**src/rtl/wb_arb_pkg.sv**
```systemverilog
// Shared types and field helpers for the two-requester DDR write-path arbiter.
// Address-FIFO entries are packed as {src, rd, addr}.
package wb_arb_pkg;

  typedef enum logic [1:0] {
    IDLE = 2'd0,
    DATA = 2'd1,
    ADDR = 2'd2
  } state_e;

  function automatic int af_src_pos(input int addr_w);
    return addr_w + 1;
  endfunction

  function automatic int af_rd_pos(input int addr_w);
    return addr_w;
  endfunction

  function automatic int beat_cnt_w(input int burst_len);
    return (burst_len > 2) ? $clog2(burst_len) : 1;
  endfunction

endpackage

```
**src/rtl/rr_arb2.sv**
```systemverilog
// Two-way round-robin picker: combinational one-hot grant from a registered
// priority pointer that only advances when the served command completes.
module rr_arb2 (
  input  logic       clk,
  input  logic       reset,
  input  logic [1:0] req_i,
  input  logic       update_i,
  input  logic       last_served_i,
  output logic [1:0] grant_o
);

  logic ptr_q;

  always_ff @(posedge clk) begin
    if (reset) begin
      ptr_q <= 1'b0;
    end else if (update_i) begin
      ptr_q <= ~last_served_i;
    end
  end

  always_comb begin
    grant_o = 2'b00;
    case (req_i)
      2'b01:   grant_o = 2'b01;
      2'b10:   grant_o = 2'b10;
      2'b11:   grant_o = ptr_q ? 2'b10 : 2'b01;
      default: grant_o = 2'b00;
    endcase
  end

endmodule

```
**src/rtl/wb_write_arbiter.sv**
```systemverilog
// Shares the DDR write buffer and address FIFO between two requesters.
// Write data is fully buffered before its address entry is pushed.
module wb_write_arbiter
  import wb_arb_pkg::*;
#(
  parameter int ADDR_W    = 28,
  parameter int BURST_LEN = 2,
  parameter int DATA_W    = 144
) (
  input  logic                Clk,
  input  logic                Reset,
  input  logic [1:0]          CmdValid,
  input  logic [1:0]          CmdRead,
  input  logic [2*ADDR_W-1:0] CmdAddr,
  output logic [1:0]          CmdReady,
  input  logic [1:0]          WDValid,
  input  logic [2*DATA_W-1:0] WDin,
  output logic [1:0]          WDReady,
  output logic [ADDR_W+1:0]   AFdata,
  output logic                AFwrite,
  input  logic                AFfull,
  output logic [DATA_W-1:0]   WBdata,
  output logic                WBwrite,
  input  logic                WBfull
);

  localparam int BEAT_W  = beat_cnt_w(BURST_LEN);
  localparam int SRC_POS = af_src_pos(ADDR_W);
  localparam int RD_POS  = af_rd_pos(ADDR_W);
  localparam logic [BEAT_W-1:0] LAST_BEAT = BEAT_W'(BURST_LEN - 1);

  state_e              state_q, state_d;
  logic [BEAT_W-1:0]   beat_q, beat_d;
  logic                src_q, src_d;
  logic                rd_q, rd_d;
  logic [ADDR_W-1:0]   addr_q, addr_d;
  logic [1:0]          grant;
  logic                win;

  rr_arb2 u_rr_arb2 (
    .clk          (Clk),
    .reset        (Reset),
    .req_i        (CmdValid & {2{state_q == IDLE}}),
    .update_i     (AFwrite),
    .last_served_i(src_q),
    .grant_o      (grant)
  );

  assign win = grant[1];

  always_ff @(posedge Clk) begin
    if (Reset) begin
      state_q <= IDLE;
      beat_q  <= '0;
    end else begin
      state_q <= state_d;
      beat_q  <= beat_d;
    end
  end

  // NOTE: command registers are only read after being loaded on a grant, so
  // they need no reset; leaving it off keeps reset fan-out to control state.
  always_ff @(posedge Clk) begin
    src_q  <= src_d;
    rd_q   <= rd_d;
    addr_q <= addr_d;
  end

  always_comb begin
    state_d = state_q;
    beat_d  = beat_q;
    src_d   = src_q;
    rd_d    = rd_q;
    addr_d  = addr_q;
    case (state_q)
      IDLE: begin
        if (|grant) begin
          src_d   = win;
          rd_d    = CmdRead[win];
          addr_d  = win ? CmdAddr[2*ADDR_W-1:ADDR_W] : CmdAddr[ADDR_W-1:0];
          state_d = CmdRead[win] ? ADDR : DATA;
        end
      end
      DATA: begin
        if (WBwrite) begin
          if (beat_q == LAST_BEAT) begin
            beat_d  = '0;
            state_d = ADDR;
          end else begin
            beat_d = beat_q + 1'b1;
          end
        end
      end
      ADDR: begin
        if (AFwrite) state_d = IDLE;
      end
      default: state_d = IDLE;
    endcase
  end

  // Strobes are forced low while Reset is held so an abandoned burst never
  // leaks a beat or address entry during the reset cycle itself.
  always_comb begin
    CmdReady = 2'b00;
    WDReady  = 2'b00;
    WBwrite  = 1'b0;
    AFwrite  = 1'b0;
    WBdata   = src_q ? WDin[2*DATA_W-1:DATA_W] : WDin[DATA_W-1:0];
    AFdata   = '0;
    AFdata[SRC_POS]      = src_q;
    AFdata[RD_POS]       = rd_q;
    AFdata[ADDR_W-1:0]   = addr_q;
    if (!Reset) begin
      case (state_q)
        IDLE: CmdReady = grant;
        DATA: begin
          WDReady[src_q] = !WBfull;
          WBwrite        = WDValid[src_q] & !WBfull;
        end
        ADDR:    AFwrite = !AFfull;
        default: ;
      endcase
    end
  end

endmodule

```
**config.mk**
```make
export PLATFORM = ihp-sg13g2
export DESIGN_NAME = wb_write_arbiter
export DESIGN_NICKNAME = d
export VERILOG_FILES = /design/src/rtl/wb_arb_pkg.sv /design/src/rtl/rr_arb2.sv /design/src/rtl/wb_write_arbiter.sv
export SDC_FILE = /design/constraint.sdc
export NUM_CORES = 1
export LEC_CHECK = 0
export ABC_AREA = 1
export BUFFER_PORTS_ARGS = -buffer_cell sg13g2_buf_2
export CAP_MARGIN = 0
export CORE_MARGIN = 24
export CORE_UTILIZATION = 34
export DETAILED_ROUTE_END_ITERATION = 8
export MAX_ROUTING_LAYER = Metal4
export PLACE_DENSITY = 0.85
export SLEW_MARGIN = 25
export SYNTH_ARGS = -nofsm -noshare
export SYNTH_HDL_FRONTEND = slang
export SYNTH_SLANG_ARGS = --single-unit
```
**constraint.sdc**
```tcl
create_clock -name Clk -period 1.1 [get_ports Clk]
set_input_delay 0.22 -clock Clk [delete_from_list [all_inputs] [get_ports Clk]]
set_output_delay 0.22 -clock Clk [all_outputs]
set_load 0.01 [all_outputs]
```
## Yosys cells after proc, flatten, opt, wreduce, memory -nomap -nowiden

Cells that the tools add are included.

| operators by class | value |
|---|---|
| $add $sub $neg | 1 |
| $lt $le $gt $ge | 3 |
| eq/ne operators | 9 |
| multiplexer cells | 25 |
| bitwise logic cells | 4 |
| reductions and logical operators | 8 |

Operators with widths:

| cell | count |
|---|---|
| $mux 144 | 1 |
| $mux 28 | 1 |
| $mux 2 | 10 |
| $pmux 2 s3 | 2 |
| $mux 1 | 10 |
| $eq 2x2->1 const B | 3 |
| $ne 2x2->1 const B | 3 |
| $and 2x2->2 | 2 |
| $eq 2x1->1 const B | 2 |
| $lt 1x2->1 const B | 2 |
| $reduce_and 2->1 | 2 |
| $reduce_and 4->1 | 1 |
| $logic_not 1->1 | 2 |
| $logic_not 2->1 | 1 |
| $ne 2x1->1 const B | 1 |
| $reduce_or 2->1 | 1 |
| $add 1x1->1 const B | 1 |
| $and 1x1->1 | 1 |
| $demux 1 s1 | 1 |
| $ge 1x1->1 const B | 1 |
| $logic_and 1x1->1 | 1 |
| $not 1->1 | 1 |

| storage, ports and cells | value |
|---|---|
| bits in registers | 34 |
| input bits | 354 |
| output and inout port bits | 180 |
| word-level logic and storage cells | 56 |

## Longest topological paths before layout

Gate-level depths: netlist of run 1.

| depth | value |
|---|---|
| depth in word-level cells | 9 |
| mapped depth | 9 |
| mapped depth without buffers | 8 |

## Cells and area by module

From an unflattened synthesis of run 1, not the netlist that was laid out.

| unflattened totals | value |
|---|---|
| cell total of the unflattened synthesis | 376 |
| area total of the unflattened synthesis | 6031.1 um2 |

By module, submodules not included:

| module | times used | cells each | area each (um2) | sequential area each (um2) |
|---|---|---|---|---|
| wb_write_arbiter | 1 | 365 | 5884.1 | 1616.6 |
| rr_arb2 | 1 | 11 | 147.0 | 49.0 |

## Least setup slack after synthesis of run 1

Ideal clock, no wire load.

| path | value |
|---|---|
| path kind | flip-flop to output port |
| from | register src_q |
| to | output port WBdata[100] |
| arrival time | 764 ps |
| data required time | 880 ps |
| setup slack | 116 ps |
| cell stages (with the launch flop) | 5 |
| path buffers | 3 |
| cell sequence | dfrbpq_1 > buf_4 > buf_4 > buf_2 > mux2_1 |

| between the ends | value |
|---|---|
| word-level cells in the longest chain between the ends | 1 |

Ends and longest elaborated chain:

| element | RTL line | text |
|---|---|---|
| start, declared | wb_write_arbiter.sv:34 | `logic src_q, src_d;` |
| start signal, assigned | wb_write_arbiter.sv:64 | `src_q <= src_d;` |
| $mux 144 | wb_write_arbiter.sv:108 | `WBdata = src_q ? WDin[2*DATA_W-1:DATA_W] : WDin[DATA_W-1:0];` |
| end, declared | wb_write_arbiter.sv:22 | `output logic [DATA_W-1:0] WBdata,` |

Every way passes these cells.

## Final worst setup path of run 1

| path | value |
|---|---|
| from | register src_q |
| to | output port WBdata[48] |

The elaborated chain is that of the path after synthesis.

==> results.txt, run 1 <==
- Entering global routing, the biggest net connects 9 pins.
- For this run, the number of Yosys warnings is 1.
- Max-cap violations in this run came to 0.
* Critical path startpoint category: flip-flop
* Core Footprint: roughly 17000 um2
* Vertical die dimension: ~180 um
- Power spread over the standard cell area amounts to 717 nW/um2.
- For this run, design rule violations remaining after detail routing come to 0.
- The repair_antennas step left the layout with diodes totalling 0.
* Hold Violations, Final: 0
- The cell area that synthesis handed to floorplanning was 6140 um2.
- TritonCTS built the clock tree.
- Initial core utilization: 0.357
- The synthesized design contains 34 register bits.
- WL per Instance: 40.9 um
- Leading area contributor after synthesis: sg13g2_mux2_1
- Among all stages on the critical path, the largest delay is contributed by sg13g2_dfrbpq_2.
* Post-Place Cells: 966
- Once detail routing completed, the nets flagged for antenna violations numbered 0.
- Standby leakage power: 424 nW
- Level count of the clock H-tree: 3
- Max Fanout on Critical Path: 8
- Transition time of the tightest slew-check pin: 173 ps
* Gp weighted congestion: 1.05
* Detail-routed via count per cell: around 5.5
- The number of clock buffers added by TritonCTS is 9.
- By startpoint and endpoint, the worst setup path is classified as flip-flop to output pin.
* Vias in the first global route: 5411
- Measured against its own limit, the worst slew margin works out to 0.931.
* Outcome: finished with violations
* Violations in the final reports: negative setup slack
- The total overflow left after global routing is 0.
- After layout, the worst setup slack is -96.0 ps.
* R2R Setup Slk: 20 ps
- Sum of internal, switching and leakage power: 9.04 mW
- Worst Hold Launch: Reset
* Root buffer selected by CTS: sg13g2_buf_4
- Across the placement rows, the number of tap cells is 0.
- Synthesis produced a netlist whose cell count is around 380.
- Data arrival time of the critical path: between 900 and 1000 ps
- Library cell appearing most often on the critical path: sg13g2_buf_8
- The share of synthesized area in the top cell type comes to 0.426.
* First-pass GRT wire length: 53700 um
- In this run the mean area of a mapped cell was 16.2 um2.
* Crit-path cells: buf_8, buf_8, buf_8, mux2_1, buf_2
- Min Tclk post-route: 1200 ps
* Die area: 33300 um2
- Num rows: 34
- Summed over all layers, the routed wires come to 41100 um.
- On the worst path, the slowest cell contributes a delay of approximately 210 ps.
- Synthesis instantiated 24 different standard cells from the library.
- Detailed placement finished with a half-perimeter wire length of 37000 um.
* Highest ir drop seen on vdd: 0.00901 V
- Number of cells on the worst hold path: 2
- Measured in cells, the most critical reg-to-reg path has a length of 10.
* Total via count in the routed design: 5572
- Once layout is complete, the cells apart from fillers number 1005.
- Clock latency reported for the late side of the worst-skew pair: between 200 and 250 ps
* Top cells by area, synth: sg13g2_mux2_1 43%, sg13g2_dfrbpq_1 27%, sg13g2_o21ai_1 13%
* Required time reported for the critical path endpoint: 880 ps
- The endpoint identified for the worst register-to-register timing path is state_q[1].
* Max-fanout violation count: 0
- The path class of the tightest hold or removal check is input pin to flip-flop.
* Antenna violations before repair: 0
- Fraction of final layout cells with drive strength greater than 1: 0.614
* Crit Reg-Reg Startpoint: src_q
* Iteration count of the initial detailed-routing pass: 5
- Max clock buf depth: 2
* Fraction of the yosys area taken by sequential cells: 0.271
* Setup repair after global routing missed its margin: true
* Share of the clock period used by the worst path: 1.09
- Max Clock Freq: 0.836 GHz
* Worst hold-check slack: ~190 ps
* Count of final setup violators: 129
* TritonCTS sink count: 34
* Fin nets: 1355
* I/O Pins: 534
- CP endpoint kind: output pin
* Final Max Tran Viols: 0
* Layout Utilization: 0.733
* IO buf count: 533
- For this run, the total global-route usage over all layers was measured as 0.216.
- Setup skew after layout: roughly 4.5 ps
- Post-CTS clock slew at the launch and capture registers of the worst setup and hold paths: about 40 ps
- Endpoint with the worst hold slack: state_q[1]
- Chip Width: 182 um
- Area growth from synthesis to layout: 105%
* Drt initial violations: approximately 500
-- placed cells by master, fill, tap and decap left out --
cell               n
sg13g2_buf_2     542
sg13g2_mux2_1    144
sg13g2_o21ai_1    87
sg13g2_tiehi      34
sg13g2_nor2_1     31
sg13g2_dfrbpq_1   31
sg13g2_buf_8      30
sg13g2_buf_1      26
sg13g2_inv_1      16
sg13g2_buf_16     14
sg13g2_buf_4      10
sg13g2_nor2_2      6
sg13g2_nand3_1     6
sg13g2_nand2_2     5
sg13g2_a21oi_1     5
sg13g2_nand2_1     3
sg13g2_dfrbpq_2    3
sg13g2_nor3_2      2
sg13g2_nor2b_1     2
sg13g2_inv_4       1
sg13g2_and3_1      1
sg13g2_nor2b_2     1
sg13g2_nand2b_1    1
sg13g2_inv_2       1
sg13g2_inv_8       1
sg13g2_nor3_1      1
sg13g2_a21oi_2     1
-- timing repair --
action | in CTS | in global routing
resized for setup | 63 | 26
hold endpoints to repair | 0 | 0
hold buffers | 0 | 0
setup buffers | 14 | 11
setup endpoints to repair | 146 | 177
pin swaps | 5 | 3
-- state kept, by name, indices dropped and copies added, names as in the netlist --
signal and flops:
beat_q 1, rd_q 1, addr_q 28, u_rr_arb2.ptr_q 1
state_q 2, src_q 1
-- how the worst max path moves through the flow --
stage                            from     endpoint  slack (ps)  depth (start not counted)
final                           src_q   WBdata[48]        -100                          5
after global placement          src_q   WBdata[21]          60                          5
after floorplan                 src_q  WBdata[100]         120                          4
after CTS                       src_q   WBdata[50]        -110                          5
after detailed placement  CmdValid[1]    addr_q[4]          30                          9
after global routing            src_q    WBdata[6]        -160                          5
-- report_power, final --
group | internal, mW | switching, mW
clock network | 0.316 | 0.306
logic | 3.47 | 2.46
registers | 2.32 | 0.177
total | 6.10 | 2.94
-- per-layer routing --
metal	routed length (um)	global-route usage
Metal5	0	-
Metal3	18300	0.244
Metal4	2520	0.00523
Metal2	20200	0.390
-- logic make-up after synthesis --
kind of cell           share of synthesized area
multiplexers                               0.426
buffers and inverters                     0.0827
other                                    0.00118
AO/OA/AOI/OAI                              0.138
AND/OR/NAND/NOR                           0.0810
flip-flops                                 0.271
-- area by class of cell --
| class | instances | area, um2 |
|---|---|---|
| fillers | 775 | 4600 |
| clock inverters | 6 | 32.7 |
| tie cells | 34 | 247 |
| repair buffers | 613 | 6460 |
| multi-input cells | 296 | 3980 |
| flip-flops and latches | 34 | 1670 |
| clock buffers | 9 | 131 |
| inverters | 13 | 90.7 |
-- cell usage after synthesis --
| master | number |
|---|---|
| sg13g2_nor2_1 | 34 |
| sg13g2_buf_2 | 19 |
| sg13g2_dfrbpq_1 | 34 |
| sg13g2_mux2_1 | 144 |
| sg13g2_buf_1 | 4 |
| sg13g2_nor2b_1 | 3 |
| sg13g2_tiehi | 1 |
| sg13g2_buf_4 | 7 |
| sg13g2_nand2_2 | 4 |
| sg13g2_inv_8 | 1 |
| sg13g2_and3_1 | 1 |
| sg13g2_a21oi_2 | 1 |
| sg13g2_nand3_1 | 6 |
| sg13g2_nor2_2 | 3 |
| sg13g2_o21ai_1 | 87 |
| sg13g2_nand2_1 | 4 |
| sg13g2_inv_4 | 1 |
| sg13g2_nand2b_1 | 1 |
| sg13g2_buf_8 | 3 |
| sg13g2_inv_1 | 11 |
| sg13g2_nor3_1 | 1 |
| sg13g2_buf_16 | 1 |
| sg13g2_nor3_2 | 2 |
| sg13g2_a21oi_1 | 5 |
-- through the flow --
stage / setup TNS (ps) / area, um2 / setup slack [ps]
6_report: -7980 / 12600 / -96.0
5_1_grt: -17320 / 12600 / -159
4_1_cts: -11270 / 12400 / -114
3_5_place_dp: 0 / 11500 / 25.4
3_3_place_gp: 0 / 11500 / 59.3
2_1_floorplan: 0 / 6380 / 116
-- critical path, delay by kind of cell, from the launching register on --
family	cells	cell delay, ps
flops	1	210
mux	1	160
buf+inv	4	380
(Power assumes the default switching activity.)
==> run 2, diff against run 1 <==
- SKIP_LAST_GASP: not set -> 1
==> run 2 against run 1 <==
Against the previous run: critical endpoint is now WBdata[11]; maximum frequency shrank 0.84%; critical path depth is the same; largest cell class unchanged; combinational power is essentially flat; sequential share of layout area is essentially flat; final cell count is the same; the flow still finishes with violations (negative setup slack); total power shrank 0.33%; wire length shrank 0.29%; flip-flop and latch count is the same; die area is the same; count of clock-buffer cells in the layout is the same.
==> results.txt, run 2 (synthesized netlist as in run 1, its figures left out) <==
- Data arrival time of the critical path: 990 ps (was 980 ps)
* Layer carrying the most global-route usage: Metal2 (unchanged)
- The Metal4 wire length was 2260 um (was 2520 um).
- The number of endpoints with negative hold slack in the final report came to 0 (unchanged).
- Well Taps: 0 (unchanged)
- Chip Width: 182 um (unchanged)
- Core Footprint: 17200 um2 (unchanged)
* Gp weighted congestion: 1.05 (unchanged)
* Pre-CTS worst setup slack: 25.4 ps (unchanged)
- The critical path launch point is src_q (unchanged).
- Setup repair after global routing missed its margin: true (unchanged)
- The worst voltage drop across the vdd grid is 0.00805 V (was 0.00901 V).
- The via count of the first global-routing pass was 5412 (was 5411).
* Last element of the critical path: WBdata[11] (was WBdata[48])
- The final instance area came to 12600 um2 (about the same).
- Crit path max-delay cell type: sg13g2_dfrbpq_2 (unchanged)
* Slew HR: 0.931 (about the same)
* Final Max Tran Viols: 0 (unchanged)
- The Metal2 track demand over resource was 0.391 (was 0.390).
- The power per standard cell area is 717 nW/um2 (about the same).
* Sum of routed wire length over all layers: 41000 um (was 41100 um)
* Worst hold path type: input pin to flip-flop (unchanged)
- The worst setup skew after layout was 6.93 ps (was 4.46 ps).
- The sum of Metal3 wire segment lengths after detailed routing is 18300 um (about the same).
* Number of antenna repair diodes: 0 (unchanged)
* Die area: 33300 um2 (unchanged)
* Max-cap violations: 0 (unchanged)
* Detail-routed via count per cell: 5.53 (was 5.54)
- The most used cell along the critical path is sg13g2_buf_8 (unchanged).
- WL per Instance: 40.8 um (was 40.9 um)
* Transition time of the tightest slew-check pin: 173 ps (about the same)
- R2R Setup Slk: 20 ps (about the same)
- Fillers: 778 (was 775)
- Required time reported for the critical path endpoint: 880 ps (about the same)
* Min Tclk post-route: 1210 ps (was 1200 ps)
- Least setup slack across all paths after layout: -106 ps (was -96.0 ps)
- Outcome: finished with violations (unchanged).
- Post-CTS clock slew at the launch and capture registers of the worst setup and hold paths: 50 ps (was 40 ps)
- The sum of buffers and inverters on the critical path was 4 (unchanged).
* Max Fanout on Critical Path: 8 (unchanged)
- Overflow after GRT: 0 (unchanged)
* Max Clock Freq: 0.829 GHz (was 0.836 GHz)
* Commonest cells after routing, fill and taps aside: 541 x sg13g2_buf_2, 144 x sg13g2_mux2_1, 87 x sg13g2_o21ai_1, 34 x sg13g2_tiehi (was 542 x sg13g2_buf_2, 144 x sg13g2_mux2_1, 87 x sg13g2_o21ai_1, 34 x sg13g2_tiehi)
* Clock latency reported for the late side of the worst-skew pair: 220 ps (about the same)
* Antenna violations before repair: 0 (unchanged)
* Root buffer selected by CTS: sg13g2_buf_4 (unchanged)
- The reg-to-reg startpoint is state_q[0] (was src_q).
- I/O Pins: 534 (unchanged)
- Registers with the most flip-flops: addr_q x28, state_q x2 (unchanged)
- Aggregate global-route resource usage: 0.216 (about the same)
* Iteration count of the initial detailed-routing pass: 5 (unchanged)
- Standby leakage power: 426 nW (was 424 nW)
* Fin nets: 1355 (unchanged)
- The row count is 34 (unchanged).
- First-pass GRT wire length: 53700 um (about the same)
- Level count of the clock H-tree: 3 (unchanged)
- Terminus of the critical flop-to-flop path: state_q[1] (unchanged)
* Vertical die dimension: 182 um (unchanged)
- Worst reg-to-reg path cell count: 9 (was 10)
* Biggest register: addr_q (unchanged)
- The starting density of the core was 0.357 (unchanged).
- The number of buffers on the longest clock path was 2 (unchanged).
- The element type at the critical path start was a flip-flop (unchanged).
- The area of placed instances is 11500 um2 (unchanged).
- TritonCTS Buffers: 9 (unchanged)
* CP endpoint kind: output pin (unchanged)
* Clock tree from TritonCTS: done (unchanged)
- The maximum number of pins on one net before global-route repair came to 9 (unchanged).
* Length of routed wiring on Metal2: 20400 um (was 20200 um)
- The Metal3 track utilization from global routing was 0.243 (was 0.244).
- Most common library cell in the layout ignoring fill and taps: sg13g2_buf_2 (unchanged)
* Post-route ant nets: 0 (unchanged)
* Crit-path cells: buf_8, buf_8, buf_8, mux2_1, buf_2 (unchanged)
- Metal4 Usage GRT: 0.00429 (was 0.00523)
- Count of final setup violators: 134 (was 129)
- The instance count after placement with tap cells included came to 966 (unchanged).
- Total via count in the routed design: 5553 (was 5572)
- Fraction of final layout cells with drive strength greater than 1: 0.613 (was 0.614)
- The flip-flop count of the largest register after layout came to 28 (unchanged).
* Share of the clock period used by the worst path: 1.10 (was 1.09)
- The number of remaining DRC errors is 0 (unchanged).
- Max-fanout violation count: 0 (unchanged)
- Violations in the final reports: negative setup slack (unchanged).
- The critical path's top delay family is buffers and inverters (unchanged).
* Area growth from synthesis to layout: 105% (about the same)
* Levels on crit path: 5 (unchanged)
- IO buf count: 533 (unchanged)
- The count of placed standard cells in the final layout, fillers left out came to 1005 (unchanged).
* Maximum single-stage delay on the critical path: 210 ps (about the same)
* Class of the most critical setup path: flip-flop to output pin (unchanged)
- The number of clock sinks seen by CTS is 34 (unchanged).
- The number of DRC markers in iteration 0 is 476 (was 503).
* HPWL after detailed placement: 37000 um (unchanged)
-- run 2: cell count changes in the layout (fill, tap and decap cells not counted) --
cell	previous run	this run
sg13g2_buf_8	30	29
sg13g2_buf_4	10	12
sg13g2_buf_16	14	13
sg13g2_buf_2	542	541
sg13g2_buf_1	26	27
-- run 2: worst min-delay path by stage --
stage / startpoint / endpoint / slack [ps] / cells after the start
final: Reset / state_q[1] / 190 / 2
after global routing: Reset / state_q[1] / 180 / 2
after detailed placement: addr_q[14] / addr_q[14] / 280 / 2
after global placement: addr_q[25] / addr_q[25] / 280 / 2
after CTS: Reset / state_q[1] / 170 / 2
after floorplan: rd_q / rd_q / 280 / 2
-- run 2: layer usage --
layer | share of wire | vias to the layer above
Metal2 | 0.50 | 2652
Metal5 | 0 | -
Metal3 | 0.45 | 313
Metal4 | 0.055 | 0
Metal1 | - | 2588
-- run 2: final cells by class --
| class | instances | area, um2 | share of cell area |
|---|---|---|---|
| clock buffers | 9 | 131 | 0.0104 |
| clock inverters | 6 | 32.7 | 0.00260 |
| inverters | 13 | 90.7 | 0.00722 |
| multi-input cells | 296 | 3980 | 0.316 |
| flip-flops and latches | 34 | 1670 | 0.133 |
| tie cells | 34 | 247 | 0.0196 |
| repair buffers | 613 | 6420 | 0.511 |
-- run 2: timing repair --
item	in CTS	in global routing
setup endpoints to repair	146	177
resized for setup	62	23
hold buffers	0	0
pin swaps	5	3
setup buffers	14	11
-- run 2: where the power goes --
group,internal [mW],switching (mW),total (mW)
combinational,3.44,2.46,5.90
clock,0.316,0.308,0.624
sequential,2.32,0.175,2.49
total,6.07,2.94,9.01
-- run 2: per-stage QoR --
step | util | total power [mW] | setup TNS [ps] | hold slack (ps)
after floorplan | - | 4.96 | 0 | 279
after global placement | 0.666 | 7.28 | 0 | 279
after detailed placement | 0.666 | 7.38 | 0 | 284
after CTS | 0.717 | 8.77 | -11410 | 175
after global routing | 0.730 | 9.43 | -17570 | 181
final | 0.730 | 9.01 | -8540 | 186
==> run 3, diff against run 2 <==
- REMOVE_ABC_BUFFERS: not set -> 1
==> run 3 against run 2 <==
Against the previous run: the flow still finishes with violations (negative setup slack); final area fell by 1.1%; global-route usage grew 2.9 points; clock power fell by 2%; maximum frequency is 1.7% lower; non-clock buffer count is 9 lower; worst setup slack worse by 21 ps; hold slack better by 22 ps; sequential power barely moved; sequential share of layout area up 0.15 points; flip-flop and latch count stayed put; die area unchanged; register-to-register slack about the same; critical path type unchanged; critical endpoint is now WBdata[118].
==> results.txt, run 3 (synthesized netlist as in run 1, its figures left out) <==
- Max Clock Freq: 0.815 GHz (was 0.829 GHz)
- The Metal2 wire length came to 20900 um (was 20400 um).
- The share of the clock period used by the worst path came to 1.12 (was 1.10).
- The clock transition at the registers of the reported paths came to 40 ps (was 50 ps).
* Class of the most critical setup path: flip-flop to output pin (unchanged)
- Outcome: finished with violations (unchanged)
- The final HPWL from detailed placement came to 40200 um (was 37000 um).
* Setup repair after global routing missed its margin: true (unchanged)
- Commonest cells after routing, fill and taps aside: 533 x sg13g2_buf_2, 141 x sg13g2_mux2_1, 87 x sg13g2_o21ai_1, 34 x sg13g2_tiehi, 34 x sg13g2_buf_8 (was 541 x sg13g2_buf_2, 144 x sg13g2_mux2_1, 87 x sg13g2_o21ai_1, 34 x sg13g2_tiehi).
- Setup skew after layout: 5.37 ps (was 6.93 ps)
* Antenna violations before repair: 0 (unchanged)
- Max Fanout on Critical Path: 8 (unchanged)
- Vias in the first global route: 5576 (was 5412)
* Root buffer selected by CTS: sg13g2_buf_4 (unchanged)
- The routed wire length is 46400 um (was 41000 um).
- The path class of the lowest-slack min-delay path was input pin to flip-flop (unchanged).
- The flip-flop count of the largest register after layout is 28 (unchanged).
- The number of nets still failing antenna checks after routing was 0 (unchanged).
* Total via count in the routed design: 5745 (was 5553)
- The source-to-sink clock delay at the later pin of the worst-skew pair came to 220 ps (about the same).
* Data arrival time of the critical path: 1010 ps (was 990 ps)
* Biggest register: addr_q (unchanged)
- The element type at the critical path start is a flip-flop (unchanged).
- The number of remaining DRC errors came to 0 (unchanged).
- The number of DRC markers in iteration 0 is 496 (was 476).
- The number of pins exceeding their max-slew limit in the final report is 0 (unchanged).
- The remaining global-route overflow is 0 (unchanged).
* Violations in the final reports: negative setup slack (unchanged)
* CP endpoint kind: output pin (unchanged)
- Gp weighted congestion: 1.08 (was 1.05)
- Area growth from synthesis to layout: 102% (was 105%)
* First-pass GRT wire length: 59300 um (was 53700 um)
- Transition time of the tightest slew-check pin: 172 ps (was 173 ps)
- TritonCTS sink count: 34 (unchanged)
- The endpoint required time on the critical path was 880 ps (about the same).
* Summed area of non-filler cells in the final layout: 12400 um2 (was 12600 um2)
* Level count of the clock H-tree: 3 (unchanged)
- Max-cap violations: 0 (unchanged)
- The maximum number of pins on one net before global-route repair was 9 (unchanged).
- Sum of internal, switching and leakage power: 8.95 mW (was 9.01 mW)
- Clock tree from TritonCTS: done (unchanged)
- Vertical die dimension: 182 um (unchanged)
- The starting density of the core is 0.357 (unchanged).
- The overall die width is 182 um (unchanged).
- The row count came to 34 (unchanged).
- Aggregate global-route resource usage: 0.245 (was 0.216)
* Metal3 WL: 21600 um (was 18300 um)
- Registers with the most flip-flops: addr_q x28, state_q x2 (unchanged)
* Core Footprint: 17200 um2 (unchanged)
* WL per Instance: 46.6 um (was 40.8 um)
* Fraction of final layout cells with drive strength greater than 1: 0.620 (was 0.613)
* Detailed-routed wire length on Metal4: 3920 um (was 2260 um)
- Well Taps: 0 (unchanged)
- Slew HR: 0.931 (about the same)
- The area of placed instances is 11400 um2 (was 11500 um2).
* Least setup slack across all paths after layout: -127 ps (was -106 ps)
* Min Tclk post-route: 1230 ps (was 1210 ps)
- Highest ir drop seen on vdd: 0.00792 V (was 0.00805 V)
- IO buf count: 533 (unchanged)
- The number of clock buffers inserted by TritonCTS is 9 (unchanged).
- Standby leakage power: 433 nW (was 426 nW)
- Most common library cell in the layout ignoring fill and taps: sg13g2_buf_2 (unchanged)
- The number of nets in the final layout is 1346 (was 1355).
- The diode insertion count for antenna repair is 0 (unchanged).
* Die area: 33300 um2 (unchanged)
- The total of hold buffers inserted after clock tree synthesis is 0 (unchanged).
- Max clock buf depth: 2 (unchanged)
- The number of max-fanout violations in the final report came to 0 (unchanged).
* Iteration count of the initial detailed-routing pass: 5 (unchanged)
- The I/O pin count was 534 (unchanged).
- Detail-routed via count per cell: 5.77 (was 5.53)
* Hold Violations, Final: 0 (unchanged)
- Count of final setup violators: 138 (was 134)
- The power per standard cell area was 720 nW/um2 (was 717 nW/um2).
[run 3: path summary, 6_finish.rpt]
check	to	cells after the start	slack [ps]	startpoint
max	WBdata[118]	5	-130	src_q
max reg2reg	state_q[1]	10	10	src_q
min	addr_q[4]	3	210	CmdAddr[32]
min reg2reg	addr_q[27]	2	290	addr_q[27]
[run 3: power by group]
part           internal, mW  total [mW]  switching [mW]
clock network         0.315       0.609           0.293
logic                  3.29        5.84            2.55
registers              2.32        2.50           0.182
total                  5.92        8.95            3.03
[run 3: final cells by class]
type / instances / area, um2
clock buffers: 9 / 131
clock inverters: 6 / 32.7
fillers: 785 / 4780
inverters: 13 / 96.2
multi-input cells: 296 / 3990
flip-flops and latches: 34 / 1670
tie cells: 34 / 247
repair buffers: 604 / 6260
[run 3: layer usage]
metal / vias to the layer above / global-route usage / part of all wire
Metal5: - / - / 0
Metal4: 0 / 0.0366 / 0.084
Metal3: 358 / 0.290 / 0.47
Metal2: 2815 / 0.395 / 0.45
Metal1: 2572 / - / -
[run 3: metrics by stage]
stage	hold slack (ps)	cells	util	setup slack (ps)	TNS [ps]
finish	209	996	0.722	-127	-9620
global route	190	996	0.722	-181	-18640
CTS	199	993	0.719	-113	-10650
detailed placement	286	968	0.664	4.43	0
global placement	281	968	0.664	25.2	0
floorplan	270	377	-	-2040	-285730
[run 3: worst max-delay path, stage by stage (launching register included)]
cell and delay, ps:
sg13g2_dfrbpq_2 210, sg13g2_buf_8 110, sg13g2_buf_16 90, sg13g2_buf_2 80, sg13g2_mux2_1 160, sg13g2_buf_2 130
[run 3: what timing repair did]
action,CTS,global route
setup endpoints to repair,149,171
setup buffers,11,4
gates resized for setup,76,13
pin swaps,4,5
